===== config.mk =====
export PLATFORM = ihp-sg13g2
export DESIGN_NAME = lcd_ctrl
export DESIGN_NICKNAME = d
export VERILOG_FILES = /design/src/rtl/lcd_pkg.sv /design/src/rtl/lcd_req_fifo.sv /design/src/rtl/lcd_ctrl.sv
export SDC_FILE = /design/constraint.sdc
export NUM_CORES = 1
export LEC_CHECK = 0
export ABC_AREA = 1
export ABC_CLOCK_PERIOD_IN_PS = 1800
export BUFFER_PORTS_ARGS = -buffer_cell sg13g2_buf_2
export CORE_AREA = 20 20 106 194
export DETAILED_ROUTE_END_ITERATION = 12
export DIE_AREA = 0 0 126 214
export MAX_ROUTING_LAYER = Metal4
export PLACE_DENSITY = 0.85
export SETUP_SLACK_MARGIN = 0.15
export SYNTH_ARGS = -nofsm -noshare
export SYNTH_HDL_FRONTEND = slang
export SYNTH_SLANG_ARGS = --single-unit

===== constraint.sdc =====
create_clock -name i_clk -period 1.8 [get_ports i_clk]
set_input_delay 0.27 -clock i_clk [delete_from_list [all_inputs] [get_ports i_clk]]
set_output_delay 0.27 -clock i_clk [all_outputs]
set_load 0.01 [all_outputs]

===== src/rtl/lcd_pkg.sv =====
// Shared types and constants for the HD44780 character-LCD controller.
package lcd_pkg;

    typedef enum logic [2:0] {
        ST_IDLE,
        ST_SETUP,
        ST_PULSE,
        ST_HOLD,
        ST_EXEC
    } lcd_state_e;

    localparam int unsigned LCD_ON_BIT = 31;
    localparam int unsigned LCD_EN_BIT = 10;
    localparam int unsigned LCD_RS_BIT = 9;
    localparam int unsigned LCD_RW_BIT = 8;

    localparam logic [7:0] CMD_CLEAR    = 8'h01;
    localparam logic [7:0] CMD_HOME     = 8'h02;
    localparam logic [7:0] CMD_HOME_ALT = 8'h03;

    // Power-on sequence: 8-bit/2-line, display on, clear, entry mode increment.
    localparam int unsigned INIT_LEN = 4;
    localparam logic [INIT_LEN-1:0][7:0] INIT_SEQ = {8'h06, CMD_CLEAR, 8'h0C, 8'h38};

    typedef struct packed {
        logic       rs;
        logic [7:0] data;
    } lcd_req_t;

    // Clear and return-home need the long execution wait.
    function automatic logic is_long_cmd(input lcd_req_t req);
        return !req.rs && (req.data == CMD_CLEAR || req.data == CMD_HOME ||
                           req.data == CMD_HOME_ALT);
    endfunction

endpackage


===== src/rtl/lcd_req_fifo.sv =====
// Synchronous request queue with wrapping pointers and an occupancy count.
module lcd_req_fifo
    import lcd_pkg::*;
#(
    parameter int unsigned DEPTH = 4
) (
    input  logic                       i_clk,
    input  logic                       i_rstn,
    input  logic                       i_push,
    input  lcd_req_t                   i_din,
    input  logic                       i_pop,
    output lcd_req_t                   o_head_c,
    output logic                       o_full_c,
    output logic                       o_empty_c,
    output logic [$clog2(DEPTH+1)-1:0] o_count
);

    localparam int unsigned AW = $clog2(DEPTH);
    localparam int unsigned CW = $clog2(DEPTH + 1);

    lcd_req_t          r_mem [DEPTH];
    logic [AW-1:0]     r_wptr;
    logic [AW-1:0]     r_rptr;
    logic [CW-1:0]     r_count;
    logic              w_pop_ok;
    logic              w_push_ok;

    assign o_full_c  = (r_count == CW'(DEPTH));
    assign o_empty_c = (r_count == '0);
    assign o_head_c  = r_mem[r_rptr];
    assign o_count   = r_count;

    // A pop frees a slot in the same cycle, so push-while-full is accepted then.
    assign w_pop_ok  = i_pop && !o_empty_c;
    assign w_push_ok = i_push && (!o_full_c || w_pop_ok);

    always_ff @(posedge i_clk or negedge i_rstn) begin
        if (!i_rstn) begin
            r_wptr  <= '0;
            r_rptr  <= '0;
            r_count <= '0;
        end else begin
            if (w_push_ok) r_wptr <= r_wptr + AW'(1);
            if (w_pop_ok)  r_rptr <= r_rptr + AW'(1);
            r_count <= r_count + CW'(w_push_ok) - CW'(w_pop_ok);
        end
    end

    always_ff @(posedge i_clk) begin
        if (w_push_ok) r_mem[r_wptr] <= i_din;
    end

endmodule


===== src/rtl/lcd_ctrl.sv =====
// HD44780 write controller: queues EN-edge requests and replays them with pin timing.
// Optional LCD_INIT_EN issues a built-in power-on sequence before serving the queue.
module lcd_ctrl
    import lcd_pkg::*;
#(
    parameter int unsigned FIFO_DEPTH  = 4,
    parameter int unsigned T_SETUP_CYC = 2,
    parameter int unsigned T_EN_CYC    = 12,
    parameter int unsigned T_HOLD_CYC  = 2,
    parameter int unsigned T_EXEC_CYC  = 1850,
    parameter int unsigned T_CLR_CYC   = 76000
) (
    input  logic        i_clk,
    input  logic        i_rstn,
    input  logic [31:0] i_lcd_word,
    input  logic        i_ovf_clr,
    output logic [7:0]  o_lcd_data,
    output logic        o_lcd_rs,
    output logic        o_lcd_rw,
    output logic        o_lcd_en,
    output logic        o_lcd_on,
    output logic        o_busy,
    output logic        o_overflow
);

    localparam int unsigned TW = $clog2(T_CLR_CYC + 1);
    localparam int unsigned CW = $clog2(FIFO_DEPTH + 1);

    logic            r_en_q;
    logic            r_push;
    lcd_req_t        r_push_req;
    logic            r_lcd_on;
    logic            r_overflow;

    lcd_state_e      r_state;
    lcd_state_e      w_state_nxt;
    logic [TW-1:0]   r_timer;
    logic [TW-1:0]   w_timer_nxt;
    logic [7:0]      r_lcd_data;
    logic [7:0]      w_data_nxt;
    logic            r_lcd_rs;
    logic            w_rs_nxt;
    logic            r_lcd_en;
    logic            w_en_nxt;

    logic            w_pop;
    logic            w_full;
    logic            w_empty;
    lcd_req_t        w_head;
    logic [CW-1:0]   w_count;
    logic            w_drop;
    logic            w_init_busy;
    lcd_req_t        w_init_req;
    lcd_req_t        w_cur;
    logic            w_unused;

    assign w_unused = ^{i_lcd_word[30:11], i_lcd_word[LCD_RW_BIT]};

    // Registered edge detect; RW is ignored because the controller only writes.
    always_ff @(posedge i_clk or negedge i_rstn) begin
        if (!i_rstn) begin
            r_en_q     <= 1'b0;
            r_push     <= 1'b0;
            r_push_req <= '0;
            r_lcd_on   <= 1'b0;
        end else begin
            r_en_q     <= i_lcd_word[LCD_EN_BIT];
            r_push     <= i_lcd_word[LCD_EN_BIT] && !r_en_q;
            r_push_req <= '{rs: i_lcd_word[LCD_RS_BIT], data: i_lcd_word[7:0]};
            r_lcd_on   <= i_lcd_word[LCD_ON_BIT];
        end
    end

    lcd_req_fifo #(
        .DEPTH (FIFO_DEPTH)
    ) u_fifo (
        .i_clk     (i_clk),
        .i_rstn    (i_rstn),
        .i_push    (r_push),
        .i_din     (r_push_req),
        .i_pop     (w_pop),
        .o_head_c  (w_head),
        .o_full_c  (w_full),
        .o_empty_c (w_empty),
        .o_count   (w_count)
    );

    assign w_drop = r_push && w_full && !w_pop;

    // Sticky overflow; a new drop outranks a simultaneous clear.
    always_ff @(posedge i_clk or negedge i_rstn) begin
        if (!i_rstn)        r_overflow <= 1'b0;
        else if (w_drop)    r_overflow <= 1'b1;
        else if (i_ovf_clr) r_overflow <= 1'b0;
    end

`ifdef LCD_INIT_EN
    localparam int unsigned IW = $clog2(INIT_LEN + 1);

    logic [IW-1:0] r_init_cnt;

    assign w_init_busy = (r_init_cnt != IW'(INIT_LEN));
    assign w_init_req  = '{rs: 1'b0, data: INIT_SEQ[r_init_cnt[IW-2:0]]};

    always_ff @(posedge i_clk or negedge i_rstn) begin
        if (!i_rstn)                                r_init_cnt <= '0;
        else if (r_state == ST_IDLE && w_init_busy) r_init_cnt <= r_init_cnt + IW'(1);
    end
`else
    assign w_init_busy = 1'b0;
    assign w_init_req  = '0;
`endif

    assign w_cur = '{rs: r_lcd_rs, data: r_lcd_data};

    always_ff @(posedge i_clk or negedge i_rstn) begin
        if (!i_rstn) begin
            r_state    <= ST_IDLE;
            r_timer    <= '0;
            r_lcd_data <= '0;
            r_lcd_rs   <= 1'b0;
            r_lcd_en   <= 1'b0;
        end else begin
            r_state    <= w_state_nxt;
            r_timer    <= w_timer_nxt;
            r_lcd_data <= w_data_nxt;
            r_lcd_rs   <= w_rs_nxt;
            r_lcd_en   <= w_en_nxt;
        end
    end

    // Each phase loads its length minus one and leaves when the timer reaches zero.
    always_comb begin
        w_state_nxt = r_state;
        w_timer_nxt = r_timer;
        w_data_nxt  = r_lcd_data;
        w_rs_nxt    = r_lcd_rs;
        w_pop       = 1'b0;
        case (r_state)
            ST_IDLE: begin
                if (w_init_busy) begin
                    w_data_nxt  = w_init_req.data;
                    w_rs_nxt    = w_init_req.rs;
                    w_timer_nxt = TW'(T_SETUP_CYC - 1);
                    w_state_nxt = ST_SETUP;
                end else if (!w_empty) begin
                    w_pop       = 1'b1;
                    w_data_nxt  = w_head.data;
                    w_rs_nxt    = w_head.rs;
                    w_timer_nxt = TW'(T_SETUP_CYC - 1);
                    w_state_nxt = ST_SETUP;
                end
            end
            ST_SETUP: begin
                if (r_timer == '0) begin
                    w_timer_nxt = TW'(T_EN_CYC - 1);
                    w_state_nxt = ST_PULSE;
                end else begin
                    w_timer_nxt = r_timer - TW'(1);
                end
            end
            ST_PULSE: begin
                if (r_timer == '0) begin
                    w_timer_nxt = TW'(T_HOLD_CYC - 1);
                    w_state_nxt = ST_HOLD;
                end else begin
                    w_timer_nxt = r_timer - TW'(1);
                end
            end
            ST_HOLD: begin
                if (r_timer == '0) begin
                    w_timer_nxt = is_long_cmd(w_cur) ? TW'(T_CLR_CYC - 1) : TW'(T_EXEC_CYC - 1);
                    w_state_nxt = ST_EXEC;
                end else begin
                    w_timer_nxt = r_timer - TW'(1);
                end
            end
            ST_EXEC: begin
                if (r_timer == '0) w_state_nxt = ST_IDLE;
                else               w_timer_nxt = r_timer - TW'(1);
            end
            default: begin
                w_timer_nxt = '0;
                w_state_nxt = ST_IDLE;
            end
        endcase
        w_en_nxt = (w_state_nxt == ST_PULSE);
    end

    assign o_lcd_data = r_lcd_data;
    assign o_lcd_rs   = r_lcd_rs;
    assign o_lcd_rw   = 1'b0;
    assign o_lcd_en   = r_lcd_en;
    assign o_lcd_on   = r_lcd_on;
    assign o_overflow = r_overflow;
    assign o_busy     = (w_count != '0) || (r_state != ST_IDLE) || w_init_busy;

endmodule


### Word-level counts from Yosys, hierarchy flattened

Memories as Yosys holds them, arrays and structs flattened. A register that Yosys moved wholly into a read port is not among the register bits.
Index checks and enable logic that the tools add are counted.

| word-level totals | value |
|---|---|
| bits in registers | 41 |
| latch bits | 0 |
| RAM bits | 36 |
| ROM bits | 0 |
| input bits | 35 |
| output and inout bits | 14 |
| word-level logic and storage cells | 73 |
| memories | 1 |

| cells by class | value |
|---|---|
| $add $sub $neg | 5 |
| $mul | 0 |
| divide/modulo/power cells | 0 |
| $lt $le $gt $ge | 0 |
| equal/unequal tests | 11 |
| shift-type cells | 0 |
| mux-type cells | 19 |
| bitwise logic cells | 1 |
| reduce and logical (&&, ||, !) cells | 24 |

Memories:

| name | depth | bits a word | read ports | clocked after memory_dff | wr ports | RTL line | RTL |
|---|---|---|---|---|---|---|---|
| u_fifo.r_mem | 4 | 9 | 1 | 1 | 1 | lcd_req_fifo.sv:21 | `lcd_req_t r_mem [DEPTH];` |

Operators with widths:

| operator | count |
|---|---|
| two-way mux 17 bit | 6 |
| one-hot mux 17 bit (5 select lines) | 1 |
| zero test 17 bit | 1 |
| subtractor 17 x 1 -> 17 bit (second input constant) | 1 |
| equality test 8 x 2 -> 1 bit (second input constant) | 2 |
| two-way mux 3 bit | 5 |
| one-hot mux 3 bit (5 select lines) | 1 |
| equality test 3 x 2 -> 1 bit (second input constant) | 3 |
| equality test 8 x 1 -> 1 bit (second input constant) | 1 |
| equality test 3 bit (second input constant) | 2 |
| logical AND 1 bit | 6 |
| zero test 1 bit | 6 |
| zero test 3 bit | 2 |
| two-way mux 1 bit | 6 |
| nonzero test 3 bit | 2 |
| adder 2 x 1 -> 2 bit (second input constant) | 2 |
| logical OR 1 bit | 4 |
| inequality test 2 bit (second input constant) | 2 |
| AND reduction 2 bit | 2 |
| adder 3 x 1 -> 3 bit | 1 |
| equality test 3 x 1 -> 1 bit (second input constant) | 1 |
| subtractor 3 x 1 -> 3 bit | 1 |
| nonzero test 2 bit | 1 |
| NOT 1 bit | 1 |

### Logic depth before layout (Yosys ltp)

Gate-level depths: netlist of the first run.

| depth | value |
|---|---|
| depth after elaboration | 8 |
| gate-level depth with buffers | 13 |

### Hierarchy

From an unflattened synthesis of the first run, not the netlist that was laid out.

| second synthesis, totals | value |
|---|---|
| cells, all modules | 419 |
| area total of the unflattened synthesis | 7257.2 sq um |

Modules (own cells, without submodules):

| module | instances | cells an instance | area an instance (sq um) | seq. area each (sq um) |
|---|---|---|---|---|
| lcd_req_fifo | 1 | 220 | 3695.6 | 2106.5 |
| lcd_ctrl | 1 | 199 | 3561.6 | 2106.5 |

### Worst setup path before layout of the first run

OpenSTA, ideal clock, no wires.

| timing path | value |
|---|---|
| path kind | register to register |
| start point | register r_timer[0] |
| end point | register r_timer[10] |
| library setup time | 0.123 ns |
| data arrival time | 1.562 ns |
| data required time | 1.677 ns |
| path slack | 0.115 ns |
| cell stages (with the launch flop) | 10 |
| buffers on the path | 0 |
| clock period less this slack | 1.685 ns |
| cell sequence | dfrbpq_1 nor2_2 nand4_1 nor3_2 nand4_1 nor3_2 nand4_1 nor3_1 nor2_1 a21oi_1 |

| between the ends | value |
|---|---|
| longest elaborated chain between the ends | 3 |

Ends and longest elaborated chain:

| item | RTL line | RTL |
|---|---|---|
| start, declared | lcd_ctrl.sv:37 | `logic [TW-1:0] r_timer;` |
| start signal, assigned | lcd_ctrl.sv:125 | `r_timer <= w_timer_nxt;` |
| subtractor 17 x 1 -> 17 bit or zero test 17 bit (tied branches) | -- |  |
| two-way mux 17 bit (tied with other cells) | lcd_ctrl.sv:179 | `if (r_timer == '0) w_state_nxt = ST_IDLE;` |
| one-hot mux 17 bit (5 select lines) or AND reduction 2 bit (tied branches) | -- |  |

Several ways; a longest one is shown, not always the timed one. The select of a mux whose other input is x is not followed.
A chain may end at the register's enable or synchronous reset.

### Worst setup path in the final report of the first run

| timing path | value |
|---|---|
| start point | register r_timer[0] |
| end point | register r_timer[4] |

Same word-level chain as after synthesis.

==> out/results.txt, run 1 <==
RSZ-0062 raised after global routing - yes
Filler cells - 695
Post-synth top cells - dfrbpq_1 (86), nand2_1 (79), o21ai_1 (69)
Capture point of the worst reg-to-reg path - r_timer[4]
Most frequent cell after synthesis - dfrbpq_1
Synth top area cells - dfrbpq_1 (59%), o21ai_1 (8.7%), nand2_1 (8.0%)
N_diodes - 0
Die ar. - 27000 sq um
Status - finished, violations left
Die width - 126 microns
Placed cell count - 525
Min cycle time layout - 1.82 ns
Max-fanout violation count - 1
Synth Warn # - 1
Post-Syn Instances - 440
Mapped cell area - 7200 sq um
Later-pin clock latency in the skew report - 0.29 ns
Area leader, netlist - dfrbpq_1
DP HPWL - 9.29 mm
Setup-failing EPs final - 1
Fin Setup TNS - -0.0246 ns
Clock root buffer - buf_8
Cts bufs inserted - 17
Tot GR Track Use - 9.85%
Final Hold Fails - 0
IO buf count - 26
Initial Utilization - 49.5%
Num tapcells - 0
Worst-Margin Slew - 0.308 ns
Vias in the first global route - 3334
Residual DRC count - 0
Clock Sinks - 86
Peak VDD IR - 5140 uV
Nets - 623
Total gr overflow - 0
Share of layout cells above drive strength 1 - 16.8%
WS Path Type - register to register
Failing checks - fanout limit, setup timing
Final Instance Count excl. Fillers - 601
Initial antenna violation count - 0
Element type at the critical path start - register
Final period util - 101%
Max-Cap Viols - 0
TritonRoute pass-1 iters - 4
Core area - 14500 sq um
Sequential fraction of the synthesis area - 58.5%
Clk buf depth - 2
Register-to-Register Path Depth - 21
Area Overhead vs Synth - 28.8%
CTS tree - done
PwrDens - 819 nW/um^2
Worst-path clk slew - 0.03 ns
First-pass GRT wire length - 20.9 mm
Slew Viols, Final - 0
DRT Wirelength - 13.4 mm
HP Class - input pin to register
Syn avg cell area - 16.4 sq um
CP Max Fanout - 3
Synth cell types - 24
Crit path setup slack, layout - -0.0246 ns
DRT iter0 DRCs - 234
Static leakage - 400 nW
Reg2reg start - r_timer[0]
Top_reg_cell synth - dfrbpq_1
Yosys top cell area share - 58.5%
Avg WL per Cell - 22.3 microns
Critical Path RT - 1.98 ns
Crit end category - register
CTS Hold Bufs - 0
Rows - 45
Clock Skew - 0.00328 ns
DR WL Metal3 - 4.22 mm
Total vias in the final route - 3470
Fmax achieved - 0.548 GHz
I/O pin cnt - 49
Hold Crit Start - i_lcd_word[0]
Largest net degree at the start of global routing - 17
Gp weighted congestion - 0.587
H-tree depth - 4
Routed length on Metal4 - 1.10 mm
Hold path depth - 1
Metal2 WL - 8.08 mm
DR vias/cell - 5.77
FF+latch count, synth - 86
Arr. time, crit path - 2.00 ns
Setup slack, reg-to-reg - -0.02 ns
Hold Path End - r_push_req[0]
Final antenna-violating net count - 0
Die H - 214 microns
Rel. slew slack - 87.7%
[per-stage QoR]
step                      total power [W]  worst slack (ns)  util, %  hold WS [ns]  area (sq um)
after floorplan                   0.00490             0.116        -         0.214          7460
after global placement            0.00528            0.0898     54.3         0.219          7890
after detailed placement          0.00539            0.0699     54.3         0.240          7890
after CTS                         0.00750             0.105     62.1        0.0425          9030
after global routing              0.00798            -0.136     63.8        0.0330          9270
final                             0.00760           -0.0246     63.8        0.0631          9270
[worst max-delay path by stage]
stage	start	end	slack, ns	cells past startpoint
5_1_grt	r_timer[0]	r_timer[4]	-0.14	21
2_1_floorplan	r_timer[0]	r_timer[10]	0.12	9
3_3_place_gp	r_timer[0]	r_timer[3]	0.09	13
4_1_cts	r_timer[0]	r_timer[5]	0.10	11
6_report	r_timer[0]	r_timer[4]	-0.02	21
3_5_place_dp	r_timer[0]	r_timer[5]	0.07	11
[placed cells by master, fill, tap and decap left out]
master,synthesis,routed
a21o_1,1,1
a21oi_1,24,20
a21oi_2,0,4
a22oi_1,1,1
and3_1,1,1
buf_1,15,73
buf_16,0,16
buf_2,0,34
buf_4,0,3
buf_8,0,5
dfrbpq_1,86,84
dfrbpq_2,0,2
inv_1,49,57
inv_2,0,1
inv_4,0,1
mux2_1,7,7
nand2_1,79,65
nand2_2,1,15
nand2b_1,3,3
nand3_1,21,21
nand4_1,4,4
nor2_1,44,32
nor2_2,2,14
nor2b_1,2,1
nor2b_2,0,1
nor3_1,7,5
nor3_2,3,5
nor4_1,1,1
o21ai_1,69,69
tiehi,1,36
tielo,1,1
xnor2_1,15,15
xor2_1,3,3
[power breakdown]
group | total [W] | switching [W] | internal (W)
registers | 0.00393 | 0.000335 | 0.00359
logic | 0.00168 | 0.000960 | 0.000719
clock network | 0.00199 | 0.000613 | 0.00138
[state kept, by name, indices dropped and copies added (netlist names), 2 cells and up]
signal and flops:
u_fifo.r_mem 36, r_timer 17, r_push_req 9, o_lcd_data 8, r_state 3, u_fifo.o_count 3
u_fifo.r_rptr 2, u_fifo.r_wptr 2
[area by class of cell]
type                    count  area [sq um]  share of cell area [%]
clock buffers              22           786                    8.48
clock inverters            10          54.4                   0.587
inverters                  49           274                    2.96
multi-input cells         288          2730                    29.5
flip-flops and latches     86          4220                    45.5
tie cells                  37           269                    2.90
repair buffers            109           940                    10.1
[metal layers]
layer	share of wire (%)	GRT usage (%)
Metal5	0	-
Metal4	8.2	0.876
Metal3	31	7.94
Metal2	60	21.3
[logic make-up (layout without fill, tap and decap cells)]
group,after synthesis,in the layout,share of synthesized area (%)
other,2,37,0.202
AND/OR/NAND/NOR,168,168,18.6
multiplexers,7,7,1.76
flip-flops,86,86,58.5
XOR/XNOR,18,18,3.63
buffers and inverters,64,190,5.22
AO/OA/AOI/OAI,95,95,12.0
[what timing repair did]
action,4_1_cts,5_1_grt
pin swaps,16,18
setup buffers,32,12
setup endpoints to repair,16,36
hold endpoints to repair,0,0
resized for setup,15,35
[worst max-delay path, stage by stage, from the launching register on]
cell and delay, ns:
dfrbpq_2 0.19, nor2_2 0.06, nand4_1 0.15, buf_1 0.10, buf_2 0.07, buf_1 0.06
buf_1 0.06, buf_1 0.06, buf_1 0.06, buf_1 0.07, buf_1 0.07, buf_1 0.07
buf_1 0.06, buf_1 0.06, buf_1 0.07, buf_1 0.08, buf_2 0.09, buf_1 0.08
nand2_1 0.05, nor2b_2 0.12, nand2_2 0.05, nand2_2 0.03
Power figures use the tool's default switching activity.
==> inputs of run 2 (changes only) <==
--- a/config.mk
+++ b/config.mk
@@ -8,11 +8,13 @@
 export ABC_AREA = 1
 export ABC_CLOCK_PERIOD_IN_PS = 1800
 export BUFFER_PORTS_ARGS = -buffer_cell sg13g2_buf_2
-export CORE_AREA = 20 20 106 194
+export CELL_PAD_IN_SITES_DETAIL_PLACEMENT = 2
+export CELL_PAD_IN_SITES_GLOBAL_PLACEMENT = 2
+export CORE_AREA = 20 20 123 227
 export DETAILED_ROUTE_END_ITERATION = 12
-export DIE_AREA = 0 0 126 214
+export DIE_AREA = 0 0 143 247
 export MAX_ROUTING_LAYER = Metal4
-export PLACE_DENSITY = 0.85
+export PLACE_DENSITY = 0.88
 export SETUP_SLACK_MARGIN = 0.15
 export SYNTH_ARGS = -nofsm -noshare
 export SYNTH_HDL_FRONTEND = slang
==> run 2 against run 1 <==
Effect of this change:
- the run still ends with fanout limit, setup timing unresolved
- sequential power up 1%
- sequential cell count is the same
- first-iteration DRC count down 21%
- clock skew about the same
- via count increased by 3.6%
- power up 3.0%
- largest cell class unchanged
==> out/results.txt, run 2 (same netlist as run 1, synthesis figures left out) <==
Status - finished, violations left
Failing checks - fanout limit, setup timing
WS Path Type - register to register
Residual DRC count - 0
Hold Slack - 0.0605 ns
CTS tree - done
Clk buf depth - 2
Slew Viols, Final - 0
Initial antenna violation count - 0
Static leakage - 777 nW
Biggest regs - u_fifo.r_mem (36), r_timer (17), r_push_req (9)
I/O pin cnt - 49
Rows - 54
CP Max Fanout - 2
Peak VDD IR - 4990 uV
RSZ-0062 raised after global routing - yes
Arr. time, crit path - 2.05 ns
PwrDens - 843 nW/um^2
Die ar. - 35300 sq um
Fmax achieved - 0.535 GHz
Crit path setup slack, layout - -0.0706 ns
Final antenna-violating net count - 0
Largest net degree at the start of global routing - 17
Capture point of the worst reg-to-reg path - r_timer[4]
Clock root buffer - buf_8
IO buf count - 26
Avg WL per Cell - 30.1 microns
HP Class - input pin to register
Nets - 626
N_diodes - 0
Die width - 143 microns
Setup slack, reg-to-reg - -0.07 ns
Worst-path clk slew - 0.03 ns
Cts bufs inserted - 17
Max-fanout violation count - 1
Filler cells - 1365
Tot GR Track Use - 9.67%
H-tree depth - 4
Area Overhead vs Synth - 28.9%
Min cycle time layout - 1.87 ns
Largest Register - u_fifo.r_mem
DRT iter0 DRCs - 186
Max reg flops - 36
TritonRoute pass-1 iters - 4
Finished Cell Area - 9280 sq um
Share of layout cells above drive strength 1 - 19.2%
Hold Path End - r_push_req[6]
Later-pin clock latency in the skew report - 0.29 ns
Setup-failing EPs final - 1
Critical Path RT - 1.98 ns
Commonest non-fill, non-tap cell in the layout - dfrbpq_1
Reg area - 4220 sq um
Final period util - 104%
Gp weighted congestion - 0.602
Crit end category - register
Final Hold Fails - 0
Num tapcells - 0
DP HPWL - 11.6 mm
Max-Cap Viols - 0
Worst-Margin Slew - 0.326 ns
CTS Hold Bufs - 0
First-pass GRT wire length - 27.2 mm
Vias in the first global route - 3764
Most frequent cells in the layout - dfrbpq_1 (81), o21ai_1 (69), buf_1 (65)
Core Util, Final - 44.3%
Total gr overflow - 0
Core area - 21000 sq um
DRT Wirelength - 18.0 mm
Placement Cell Area - 7950 sq um
Die H - 247 microns
Total vias in the final route - 3595
Multi-input gate area - 2740 sq um
Element type at the critical path start - register
Reg2reg start - r_timer[1]
DR vias/cell - 6.00
Rel. slew slack - 87.0%
Initial Utilization - 34.3%
Hold path depth - 1
Register-to-Register Path Depth - 22
Clock Skew - 0.00290 ns
Clock Sinks - 86
Hold Crit Start - i_lcd_word[6]
[run 2: cell types whose count changed in the layout (fill, tap and decap cells not counted), moves of 3 or more]
cell      change
buf_1         -8
buf_2         +9
dfrbpq_1      -3
dfrbpq_2      +3
[run 2: what timing repair did]
| item | 4_1_cts | 5_1_grt |
|---|---|---|
| resized for setup | 34 | 30 |
| setup buffers | 28 | 10 |
| endpoints found under the hold margin | 0 | 0 |
| pin swaps | 7 | 15 |
| endpoints found under the setup margin | 23 | 39 |
[run 2: final cells by class]
type / instances / share of cell area [%]
inverters: 49 / 2.99
tie cells: 37 / 2.89
clock inverters: 10 / 0.587
multi-input cells: 288 / 29.5
flip-flops and latches: 86 / 45.5
clock buffers: 17 / 8.07
repair buffers: 112 / 10.4
[run 2: worst max-delay path, stage by stage (launching register included)]
cell	delay [ns]
dfrbpq_2	0.19
nor2_2	0.07
buf_1	0.07
buf_1	0.06
buf_1	0.06
buf_1	0.07
buf_1	0.06
buf_1	0.07
buf_2	0.08
buf_2	0.07
buf_2	0.07
buf_2	0.07
buf_2	0.07
buf_2	0.06
buf_1	0.06
buf_1	0.08
buf_2	0.09
nand2_2	0.06
o21ai_1	0.12
nand2_1	0.08
nor2b_1	0.09
nand2_1	0.05
nand2_1	0.05
[run 2: routing by layer]
metal   share of wire (%)  wire length [microns]  global-route usage [%]  vias up
Metal5                  0                      0                       -        -
Metal4                4.1                    739                   0.501        0
Metal3                 30                   5380                    7.53       77
Metal2                 66                  11900                    21.5     1733
Metal1                  -                      -                       -     1785
[run 2: per-stage QoR]
step	cells	setup WS, ns	TNS (ns)	power [W]
after detailed placement	534	-0.0265	-0.117	0.00550
after global placement	534	0.0307	0	0.00536
after floorplan	475	0.116	0	0.00490
after CTS	589	0.0724	0	0.00768
after global routing	599	-0.179	-2.08	0.00818
final	599	-0.0706	-0.0706	0.00782
[run 2: worst max path at each step]
stage	startpoint	endpoint	slack, ns
final	r_timer[1]	r_timer[4]	-0.07
after global routing	r_timer[1]	r_timer[4]	-0.18
after CTS	r_timer[0]	r_timer[13]	0.07
after detailed placement	r_timer[3]	r_timer[13]	-0.03
after global placement	r_timer[3]	r_timer[2]	0.03
after floorplan	r_timer[0]	r_timer[10]	0.12
[run 2: power by group]
group	switching (W)	internal [W]
Clock	0.000626	0.00135
Combinational	0.00113	0.000747
Sequential	0.000378	0.00360
==> inputs of run 3 (changes only) <==
--- a/config.mk
+++ b/config.mk
@@ -11,6 +11,7 @@
 export CELL_PAD_IN_SITES_DETAIL_PLACEMENT = 2
 export CELL_PAD_IN_SITES_GLOBAL_PLACEMENT = 2
 export CORE_AREA = 20 20 123 227
+export CTS_CLUSTER_SIZE = 5
 export DETAILED_ROUTE_END_ITERATION = 12
 export DIE_AREA = 0 0 143 247
 export MAX_ROUTING_LAYER = Metal4
@@ -19,3 +20,4 @@
 export SYNTH_ARGS = -nofsm -noshare
 export SYNTH_HDL_FRONTEND = slang
 export SYNTH_SLANG_ARGS = --single-unit
+export TNS_END_PERCENT = 30
==> run 3 against run 2 <==
Effect of this change:
- the run still ends with fanout limit, setup timing unresolved
- wire length fell by 4.6%
- non-clock buffer count grew 1
- worst setup slack got worse by 0.092 ns
- clock-buffer cell count increased by 5
- sequential share of layout area about the same
- register-to-register slack got worse by 0.09 ns
- global-route usage decreased by 0.28 points
- sequential power about the same
- core utilization fell by 0.10 points
- maximum frequency down 4.7%
- sequential cell count unchanged
==> out/results.txt, run 3 (same netlist as run 1, synthesis figures left out) <==
Arr. time, crit path - 2.13 ns
Biggest regs - u_fifo.r_mem (36), r_timer (17), r_push_req (9)
Capture point of the worst reg-to-reg path - r_timer[6]
Worst-Margin Slew - 0.292 ns
Die width - 143 microns
Die ar. - 35300 sq um
Commonest non-fill, non-tap cell in the layout - dfrbpq_1
Crit path setup slack, layout - -0.162 ns
Reg2reg start - r_timer[0]
Min cycle time layout - 1.96 ns
H-tree depth - 4
Overall power - 0.00773 W
Largest net degree at the start of global routing - 17
Die H - 247 microns
Clock Sinks - 86
TritonRoute pass-1 iters - 4
CTS tree - done
Total gr overflow - 0
Clk buf depth - 2
Final period util - 109%
Max reg flops - 36
DR WL Metal3 - 5.13 mm
Clock Skew - 0.00492 ns
Static leakage - 774 nW
Core Util, Final - 44.2%
Reg area - 4220 sq um
Routed length on Metal4 - 451 microns
Num tapcells - 0
Worst-path clk slew - 0.03 ns
Metal2 WL - 11.6 mm
PwrDens - 835 nW/um^2
Cts bufs inserted - 17
Most frequent cells in the layout - dfrbpq_1 (84), nand2_1 (70), buf_1 (70)
Final antenna-violating net count - 0
Hold path depth - 1
N_diodes - 0
Tot GR Track Use - 9.39%
Final Hold Fails - 0
Peak VDD IR - 6390 uV
Finished Cell Area - 9260 sq um
CP Max Fanout - 3
Setup slack, reg-to-reg - -0.16 ns
Vias in the first global route - 3632
First-pass GRT wire length - 26.3 mm
Filler cells - 1387
Max-Cap Viols - 0
Clock root buffer - buf_8
Largest Register - u_fifo.r_mem
Max-fanout violation count - 1
Share of layout cells above drive strength 1 - 17.0%
Later-pin clock latency in the skew report - 0.30 ns
Hold Path End - r_push_req[1]
RSZ-0062 raised after global routing - yes
Core area - 21000 sq um
DR vias/cell - 5.74
Fin Setup TNS - -2.15 ns
Critical Path RT - 1.97 ns
Final Instance Count excl. Fillers - 605
Status - finished, violations left
Total vias in the final route - 3470
Crit end category - register
Placement Cell Area - 7910 sq um
Nets - 627
Fmax achieved - 0.510 GHz
Hold Crit Start - i_lcd_word[1]
WS Path Type - register to register
Rows - 54
Multi-input gate area - 2710 sq um
Slew Viols, Final - 0
Register-to-Register Path Depth - 20
DRT Wirelength - 17.2 mm
Area Overhead vs Synth - 28.6%
HP Class - input pin to register
DP HPWL - 11.6 mm
Failing checks - fanout limit, setup timing
Residual DRC count - 0
Setup-failing EPs final - 17
I/O pin cnt - 49
IO buf count - 26
Placed cell count - 527
Initial antenna violation count - 0
DRT iter0 DRCs - 159
Rel. slew slack - 88.4%
Avg WL per Cell - 28.5 microns
Element type at the critical path start - register
Gp weighted congestion - 0.593
Initial Utilization - 34.3%
run 3: changes by cell type in the layout (fill, tap and decap cells not counted), sizes merged:
cell	previous run	this run
buf	129	135
run 3: power breakdown:
group / switching, W / internal, W / total [W]
clock: 0.000638 / 0.00138 / 0.00202
sequential: 0.000359 / 0.00359 / 0.00395
combinational: 0.00106 / 0.000708 / 0.00176
run 3: worst max path at each step:
stage | start | endpoint | slack (ns) | cells after the start
2_1_floorplan | r_timer[0] | r_timer[10] | 0.12 | 9
4_1_cts | r_timer[1] | r_timer[11] | 0.05 | 12
3_3_place_gp | r_timer[0] | r_timer[2] | 0.07 | 13
3_5_place_dp | r_timer[3] | r_timer[5] | -0.05 | 11
5_1_grt | r_timer[1] | r_timer[7] | -0.31 | 14
6_report | r_timer[0] | r_timer[6] | -0.16 | 20
run 3: area by class of cell:
class | count | area share (%)
inverters | 49 | 3.00
clock inverters | 10 | 0.588
flip-flops and latches | 86 | 45.5
clock buffers | 22 | 8.49
repair buffers | 113 | 10.2
tie cells | 37 | 2.90
multi-input cells | 288 | 29.3
run 3: what timing repair did:
| action | 4_1_cts | 5_1_grt |
|---|---|---|
| resized for setup | 19 | 31 |
| pin swaps | 16 | 24 |
| endpoints found under the setup margin | 32 | 53 |
| hold buffers | 0 | 0 |
| setup buffers | 40 | 6 |
run 3: per-layer routing:
metal   share of wire, %  up-vias  global-route usage, %
Metal1                 -     1792                      -
Metal2                68     1625                   20.7
Metal3                30       53                   7.56
Metal4               2.6        0                  0.385
Metal5                 0        -                      -
run 3: worst max-delay path: stages (launching register included):
cell and delay, ns:
dfrbpq_2 0.19, nor2_2 0.07, nand4_1 0.16, buf_1 0.11, buf_1 0.07, buf_1 0.06
buf_1 0.07, buf_1 0.07, buf_1 0.07, buf_2 0.07, buf_2 0.08, buf_2 0.08
buf_1 0.07, buf_1 0.06, buf_1 0.06, buf_1 0.07, buf_2 0.08, o21ai_1 0.14
nand2b_1 0.10, nand3_1 0.06, a21oi_1 0.08
run 3: through the flow:
step,setup slack (ns),hold slack [ns]
after floorplan,0.116,0.214
after global placement,0.0747,0.221
after detailed placement,-0.0474,0.258
after CTS,0.0455,0.0382
after global routing,-0.307,0.0263
final,-0.162,0.0574
